--- src/rtl/tdm_demux_pkg.sv ---
// Shared definitions for the TDM demultiplexer and its transmit-side mux.
package tdm_demux_pkg;

  typedef enum logic {
    ST_HUNT = 1'b0,
    ST_LOCK = 1'b1
  } tdm_state_e;

  // Slot index width; at least one bit so a single-channel link still has a port.
  function automatic int slot_width(input int n_ch);
    return (n_ch <= 1) ? 1 : $clog2(n_ch);
  endfunction

endpackage

--- src/rtl/tdm_slot_counter.sv ---
// Slot position within a frame: wraps after the last slot, reloads to 1 on a sync beat.
module tdm_slot_counter
  import tdm_demux_pkg::*;
#(
  parameter int N_CH = 4,
  parameter int SW   = slot_width(N_CH)
) (
  input  logic          clk,
  input  logic          rst,
  input  logic          load0,
  input  logic          inc,
  output logic [SW-1:0] slot,
  output logic          last
);

  localparam logic [SW-1:0] LAST_SLOT = SW'(N_CH - 1);
  // Slot 0 is consumed by the sync beat itself, so the next expected slot is 1.
  localparam logic [SW-1:0] AFTER_SYNC = (N_CH == 1) ? '0 : SW'(1);

  assign last = (slot == LAST_SLOT);

  // NOTE: sequential state uses non-blocking assignments so every register samples pre-edge values.
  always_ff @(posedge clk) begin
    if (rst) begin
      slot <= '0;
    end else if (load0) begin
      slot <= AFTER_SYNC;
    end else if (inc) begin
      slot <= last ? '0 : slot + SW'(1);
    end
  end

endmodule

--- src/rtl/tdm_demux.sv ---
// TDM receive demux: locks to frame sync and steers each beat to its channel register.
module tdm_demux
  import tdm_demux_pkg::*;
#(
  parameter int N_CH = 4,
  parameter int W    = 8
) (
  input  logic              clk,
  input  logic              rst,
  input  logic              in_valid,
  input  logic              in_sync,
  input  logic [W-1:0]      in_data,
  output logic [N_CH*W-1:0] ch_data,
  output logic [N_CH-1:0]   ch_valid,
  output logic              frame_done,
  output logic              sync_err,
  output logic              locked
);

  localparam int SW = slot_width(N_CH);
  localparam logic [SW-1:0] LAST_SLOT = SW'(N_CH - 1);

  tdm_state_e      state_q, state_d;
  logic [SW-1:0]   slot;
  logic            slot_last;
  logic            load0, inc, wr_en, err_d;
  logic [SW-1:0]   wr_idx;
  logic [N_CH-1:0] valid_d;

  tdm_slot_counter #(.N_CH(N_CH), .SW(SW)) u_slot (
    .clk   (clk),
    .rst   (rst),
    .load0 (load0),
    .inc   (inc),
    .slot  (slot),
    .last  (slot_last)
  );

  // NOTE: every always_comb output gets a default first, so no path can infer a latch.
  always_comb begin
    state_d = state_q;
    wr_en   = 1'b0;
    wr_idx  = '0;
    load0   = 1'b0;
    inc     = 1'b0;
    err_d   = 1'b0;
    if (in_valid) begin
      case (state_q)
        ST_HUNT: begin
          if (in_sync) begin
            wr_en   = 1'b1;
            load0   = 1'b1;
            state_d = ST_LOCK;
          end
        end
        ST_LOCK: begin
          if (in_sync) begin
            // A sync anywhere but slot 0 abandons the partial frame and restarts it.
            wr_en = 1'b1;
            load0 = 1'b1;
            err_d = (slot != '0);
          end else if (slot == '0) begin
            err_d   = 1'b1;
            state_d = ST_HUNT;
          end else begin
            wr_en  = 1'b1;
            wr_idx = slot;
            inc    = 1'b1;
          end
        end
      endcase
    end
    for (int k = 0; k < N_CH; k++) begin
      valid_d[k] = wr_en && (wr_idx == SW'(k));
    end
  end

  // NOTE: the channel bank is a handful of flops, not a RAM, so it is reset along with the rest.
  always_ff @(posedge clk) begin
    if (rst) begin
      state_q    <= ST_HUNT;
      ch_data    <= '0;
      ch_valid   <= '0;
      frame_done <= 1'b0;
      sync_err   <= 1'b0;
    end else begin
      state_q    <= state_d;
      ch_valid   <= valid_d;
      frame_done <= wr_en && (wr_idx == LAST_SLOT);
      sync_err   <= err_d;
      for (int k = 0; k < N_CH; k++) begin
        if (valid_d[k]) ch_data[k*W +: W] <= in_data;
      end
    end
  end

  assign locked = (state_q == ST_LOCK);

endmodule
--- config.mk ---
export PLATFORM = ihp-sg13g2
export DESIGN_NAME = tdm_demux
export DESIGN_NICKNAME = d
export VERILOG_FILES = /design/src/rtl/tdm_demux_pkg.sv /design/src/rtl/tdm_slot_counter.sv /design/src/rtl/tdm_demux.sv
export SDC_FILE = /design/constraint.sdc
export NUM_CORES = 1
export LEC_CHECK = 0
export BUFFER_PORTS_ARGS = -buffer_cell sg13g2_buf_2
export CELL_PAD_IN_SITES_DETAIL_PLACEMENT = 0
export CELL_PAD_IN_SITES_GLOBAL_PLACEMENT = 1
export CORE_MARGIN = 17
export CORE_UTILIZATION = 42
export DETAILED_ROUTE_END_ITERATION = 10
export PLACE_DENSITY_LB_ADDON = 0.12
export SYNTH_ARGS = -nofsm -noshare
export SYNTH_HDL_FRONTEND = slang
export SYNTH_SLANG_ARGS = --single-unit
--- constraint.sdc ---
create_clock -name clk -period 1 [get_ports clk]
set_input_delay 0.1 -clock clk [delete_from_list [all_inputs] [get_ports clk]]
set_output_delay 0.1 -clock clk [all_outputs]
set_load 0.01 [all_outputs]
==> results.md, run 1 <==
* Fin crit share at 92.2%
* Crit. End Element: flop
* Pre-CTS setup slack at 61.9 ps
* Cell class contributing the biggest share of worst-path delay: simple AND/OR/NAND/NOR gates
* Fin Setup TNS at 0 ps
* Reg2reg end: ch_data[26]$_SDFFE_PP0P_
* Top post-synthesis cells by area: dfrbpq_1 61%, mux2_1 13%, nor2b_1 9.3%
* Tap cell count at 0
* GR Overflow Total at 0
* Tightest Pin Transition at 172 ps
* P per Cell Area at 722 nW/um^2
* YS warnings at 1
* Max cap viols at 0
* Library cells used by synthesis at 19
* Drt total wl at 5.68 mm
* Slew Limit Headroom at 93.2%
* Initial core utilization at between 40 and 50%
* Initial drt markers at 47
* CP max FO at 8
* Register area share after synthesis at 60.7%
* Commonest cells in the netlist: 40 x dfrbpq_1, 33 x nor2b_1, 24 x mux2_1
* Ratio of cells with drive above 1 in the final layout at 24.9%
* CP bufs+invs at 1
* FF+latch count, synth at 40
* Flop2flop setup slack at 80 ps
* Layout Area Growth over Synthesis at 28.9%
* Clock Sinks at 40
* IO Port Bufs at 50
* Count leader, synth: dfrbpq_1
* Final hold violation count at 0
* Netlist Area Pre-Place at 3230 um^2
* Critical Path RT at 1110 ps
* Post-CTS Hold Buffers at 0
* Worst vdd ir at 4.06 mV
* CTS root buffer: buf_4
* Num ports at slightly above 50
* GR Util All Layers at roughly 5.6%
* Row cnt at 22
* Crit-path slowest cell: dfrbpq_1
* Global-route wire length before repair at 8.64 mm
* Post-route cell area at between 4000 and 5000 um^2
* Cell total after placement at about 250
* Avg WL per Cell at 21.8 um
* Gpl congestion at 0.540
* Final ANT Viol Nets at 0
* Sw power at 426 uW
* Worst Setup Slack, final at 78.0 ps
* Leak at about 0.22 uW
* Clk pin slew, worst setup/hold paths at 40 ps
* Die Y at 122 um
* Clock tree buffer depth at 2
* Crit path DAT at 1030 ps
* Area leader, netlist: dfrbpq_1
* Final count of negative-setup-slack endpoints at 0
* Max incr delay on CP at 180 ps
* R2R cell count at 4
* DIE AREA at between 10000 and 15000 um^2
* CTS tree: built
* Net Sw Frac at 14.2%
* Util after Layout at approximately 57%
* Via Count at 1261
* Internal at 2570 uW
* Most used DFF post-synth: dfrbpq_1
* Fin nets at 275
* Drt first pass iters at 4
* DR vias/cell at 4.83
* Fin cells at ~260
* Flop pwr share at 73.2%
* Post-CTS sizing at 0
* Slew Viols, Final at 0
* Post-synth top area share at 60.7%
* Peak Freq at roughly 1100 MHz
* Antenna violations before repair at 0
* Type of the worst setup path: flop to flop
* Setup Skew at between 2 and 3 ps
* Post-detail-place hpwl at 4.58 mm
* Post-Synthesis Cells at 159
* HP Class: input pin to flop
* Die width at 122 um
* Htree depth at 3
* Setup Fix Bufs, Post-CTS at 0
* Vias in the first global route at 1377
* Worst skew pair latency at 220 ps
* DRC errors left at 0
* Antenna cell count at 0
* Largest net degree at the start of global routing at 9
* CP Depth at 4
* Core area at 7260 um^2
* Fin crit period at 922 ps
* Worst Setup SP: locked$_SDFFE_PP0P_
* RSZ-0062 raised after global routing: false
* CP endpoint: ch_data[26]$_SDFFE_PP0P_
* Pins over their fanout limit at 0
* Worst R2R Start: locked$_SDFFE_PP0P_
* Comb pwr share at under 10%
* Worst setup SP type: flop
* Fillers at ~400
* Number of CTS-inserted buffers at 9
* Clock Power Share at 22.1%
* DP Area at 4030 um^2
* Mean Syn Cell Area at 20.3 um^2
* Status: finished, final reports clean
* CP cell instances: nand3b_1 -> or2_1 -> buf_2 -> mux2_1
worst min path at each step:
| stage | from | endpoint | cells past startpoint |
|---|---|---|---|
| 5_1_grt | in_data[2] | ch_data[2]$_SDFFE_PP0P_ | 3 |
| 4_1_cts | in_data[2] | ch_data[2]$_SDFFE_PP0P_ | 3 |
| 6_report | in_data[2] | ch_data[2]$_SDFFE_PP0P_ | 3 |
| 2_1_floorplan | in_data[0] | ch_data[0]$_SDFFE_PP0P_ | 2 |
| 3_5_place_dp | in_data[2] | ch_data[2]$_SDFFE_PP0P_ | 3 |
| 3_3_place_gp | in_data[0] | ch_data[0]$_SDFFE_PP0P_ | 3 |
power groups by stage:
stage          clock, uW  sequential, uW  combinational, uW
2_1_floorplan          0            2230               72.0
3_3_place_gp           0            2220                137
3_5_place_dp           0            2220                139
4_1_cts              691            2200                140
5_1_grt              749            2200                159
6_report             662            2200                142
cell families (layout without fill, tap and decap cells):
kind of cell              after synthesis  count (layout)  synth area share, %
DFF                                    40              40                 60.7
xor gates and xnor gates                1               1                0.450
AOI/OAI and AO/OA                      15              15                 4.22
muxes                                  24              24                 13.5
and+or+nand+nor                        66              66                 17.8
buffers and inverters                  12              75                 3.04
other                                   1              40                0.225
worst register-to-register path: stages (launching register included):
cell and delay, ps:
dfrbpq_1 180, nand3b_1 170, or2_1 160, buf_2 140, mux2_1 160
sequential cells by signal, indices dropped and copies added (netlist names):
register / count
sync_err: 1
u_slot.slot: 2
ch_valid: 4
locked: 1
ch_data: 32
through the flow:
step | hold slack, ps | power, uW
after global routing | 43.6 | 3100
after CTS | 44.5 | 3030
after floorplan | 206 | 2300
after global placement | 279 | 2360
after detailed placement | 288 | 2360
final | 59.2 | 3000
layer usage:
metal	global-route usage, %	routed length (um)
Metal5	0	0
Metal4	0	46
Metal3	9.52	2700
Metal2	13.2	2930
area by class of cell:
cell class	instances	area, um^2	share of cell area, %
Clock buffer	9	131	3.14
Tie cell	40	290	6.98
Multi-Input combinational cell	106	1160	27.9
Sequential cell	40	1960	47.1
Inverter	2	10.9	0.262
Timing Repair Buffer	64	604	14.5
placed cells by master, fill, tap and decap left out, drive strengths merged:
master	netlist	final
tiehi	1	40
nor3	2	2
a21oi	12	12
and2	1	1
nand3b	2	2
nand2b	2	2
inv	2	2
mux2	24	24
xor2	1	1
nor2	4	4
or2	2	2
buf	10	73
nand2	19	19
dfrbpq	40	40
o21ai	3	3
nor2b	33	33
or3	1	1
No activity file was read; power rests on OpenSTA's default activity.
==> run 2: changes to the inputs <==
--- a/config.mk
+++ b/config.mk
@@ -11,7 +11,7 @@
 export CORE_MARGIN = 17
 export CORE_UTILIZATION = 42
 export DETAILED_ROUTE_END_ITERATION = 10
-export PLACE_DENSITY_LB_ADDON = 0.12
+export PLACE_DENSITY_LB_ADDON = 0.08
 export SYNTH_ARGS = -nofsm -noshare
 export SYNTH_HDL_FRONTEND = slang
 export SYNTH_SLANG_ARGS = --single-unit
==> run 2 against run 1 <==
Register-to-register slack barely moved. Sequential power about the same. Global-route usage increased by 0.27 points. Non-clock buffer count decreased by 1. Worst hold slack got worse by 6.8 ps. Largest cell class unchanged. Combinational power fell by 6%.
==> results.md, run 2 (synthesis results as in run 1) <==
* Clock tree buffer depth at 2 (unchanged)
* Post-CTS Hold Buffers at 0 (unchanged)
* CP max FO at 8 (unchanged)
* Worst setup SP type: flop (unchanged)
* Worst vdd ir at 9.63 mV (was 4.06 mV)
* Fin Setup TNS at 0 ps (unchanged)
* HP Class: input pin to flop (unchanged)
* Wl on Metal2 at 3.12 mm (was 2.93 mm)
* Row cnt at 22 (unchanged)
* Comb pwr share at 4.5% (was 4.7%)
* Global-route wire length before repair at 9.09 mm (was 8.64 mm)
* RSZ-0062 raised after global routing: false (unchanged)
* Via Count at 1291 (was 1261)
* Fin crit period at 920 ps (was 922 ps)
* Htree depth at 3 (unchanged)
* Final hold violation count at 0 (unchanged)
* IO Port Bufs at 50 (unchanged)
* Peak Freq at 1090 MHz (was 1080 MHz)
* Leak at 0.213 uW (was 0.216 uW)
* Final ANT Viol Nets at 0 (unchanged)
* Routed wl Metal4 at 48 um (was 46 um)
* Max reg flops at 32 (unchanged)
* Largest net degree at the start of global routing at 9 (unchanged)
* DRC errors left at 0 (unchanged)
* Internal at 2570 uW (about the same)
* Fillers at 411 (was 397)
* Antenna violations before repair at 0 (unchanged)
* Regs by FF count: ch_data (32), ch_valid (4), u_slot.slot (2) (unchanged)
* Tightest Pin Transition at 165 ps (was 172 ps)
* Drt first pass iters at 4 (unchanged)
* Most frequent cells in the layout: 52 x buf_2, 40 x dfrbpq_1, 40 x tiehi (was 51 x buf_2, 40 x dfrbpq_1, 40 x tiehi)
* Critical Path RT at 1110 ps (about the same)
* Fin nets at 274 (was 275)
* Worst skew pair latency at 230 ps (was 220 ps)
* Wire length on Metal3 at 2.68 mm (was 2.70 mm)
* Setup Fix Bufs, Post-CTS at 0 (unchanged)
* Status: finished, final reports clean (unchanged)
* Final count of negative-setup-slack endpoints at 0 (unchanged)
* Antenna cell count at 0 (unchanged)
* Crit path DAT at 1030 ps (about the same)
* Tap cell count at 0 (unchanged)
* Largest register by flop count: ch_data (unchanged)
* DR vias/cell at 4.97 (was 4.83)
* Ratio of cells with drive above 1 in the final layout at 24.6% (was 24.9%)
* Net Sw Frac at 14.4% (was 14.2%)
* Core area at 7260 um^2 (unchanged)
* Crit. End Element: flop (unchanged)
* Clock Power Share at 22.3% (was 22.1%)
* GR Overflow Total at 0 (unchanged)
* Commonest non-fill, non-tap cell in the layout: buf_2 (unchanged)
* Drt total wl at 5.85 mm (was 5.68 mm)
* Vias in the first global route at 1453 (was 1377)
* P per Cell Area at 728 nW/um^2 (was 722 nW/um^2)
* Pre-CTS setup slack at 45.0 ps (was 61.9 ps)
* Die width at 122 um (unchanged)
* GR Util All Layers at 5.84% (was 5.57%)
* Initial core utilization at 44.4% (unchanged)
* Layout Area Growth over Synthesis at 27.7% (was 28.9%)
* Die Y at 122 um (unchanged)
* Initial drt markers at 54 (was 47)
* Slew Limit Headroom at 93.4% (was 93.2%)
* Num ports at 51 (unchanged)
* Avg WL per Cell at 22.5 um (was 21.8 um)
* Post-detail-place hpwl at 4.67 mm (was 4.58 mm)
* Sw power at 432 uW (was 426 uW)
* Pins over their fanout limit at 0 (unchanged)
* DIE AREA at 14800 um^2 (unchanged)
* Fin crit share at 92.0% (was 92.2%)
* Flop pwr share at 73.2% (about the same)
* Type of the worst setup path: flop to flop (unchanged)
* Number of CTS-inserted buffers at 9 (unchanged)
* Clock Sinks at 40 (unchanged)
* Clk pin slew, worst setup/hold paths at 40 ps (about the same)
* Gpl congestion at 0.525 (was 0.540)
* CTS root buffer: buf_4 (unchanged)
* Max layer used: Metal4 (unchanged)
* Slew Viols, Final at 0 (unchanged)
* Max cap viols at 0 (unchanged)
* Worst Setup Slack, final at 79.5 ps (was 78.0 ps)
* Post-CTS sizing at 0 (unchanged)
* CTS tree: built (unchanged)
* Setup Skew at 3.38 ps (was 2.90 ps)
-- run 2: changes by cell type in the layout (fill, tap and decap cells not counted), sizes merged --
cell / change
buf: -1
-- run 2: path summary, 6_finish.rpt --
path,depth (start not counted),endpoint,slack [ps],from
worst max-delay path,4,ch_data[28]$_SDFFE_PP0P_,80,locked$_SDFFE_PP0P_
worst min-delay path,3,ch_data[2]$_SDFFE_PP0P_,50,in_data[2]
worst max register to register,4,ch_data[28]$_SDFFE_PP0P_,80,locked$_SDFFE_PP0P_
worst min register to register,2,ch_data[5]$_SDFFE_PP0P_,310,ch_data[5]$_SDFFE_PP0P_
-- run 2: final cells by class --
| type | count | area (um^2) | share of cell area (%) |
|---|---|---|---|
| flip-flops and latches | 40 | 1960 | 47.6 |
| multi-input cells | 106 | 1160 | 28.2 |
| repair buffers | 63 | 566 | 13.7 |
| tie cells | 40 | 290 | 7.05 |
| clock buffers | 9 | 131 | 3.17 |
| inverters | 2 | 10.9 | 0.264 |
-- run 2: power groups by stage --
stage	clock network, uW	registers [uW]	logic, uW
6_report	669	2200	134
5_1_grt	763	2200	153
4_1_cts	700	2200	133
3_5_place_dp	0	2220	132
3_3_place_gp	0	2220	129
2_1_floorplan	0	2230	72.0
-- run 2: layer usage --
layer | track usage, % | vias up
Metal5 | 0 | -
Metal4 | 0 | 0
Metal3 | 9.37 | 13
Metal2 | 14.6 | 564
Metal1 | - | 714
-- run 2: worst max-delay path, cell delays in order (launching register included) --
cell      delay, ps
dfrbpq_1        180
nand3b_1        160
or2_1           160
buf_2           140
mux2_1          150
-- run 2: stage by stage --
step	hold WS [ps]	total power [uW]	std cells	utilization, %	cell area (um^2)
2_1_floorplan	206	2300	198	-	3510
3_3_place_gp	282	2350	251	54.9	3990
3_5_place_dp	288	2360	251	54.9	3990
4_1_cts	43.6	3030	260	56.7	4120
5_1_grt	41.7	3110	260	56.7	4120
6_report	52.4	3000	260	56.7	4120
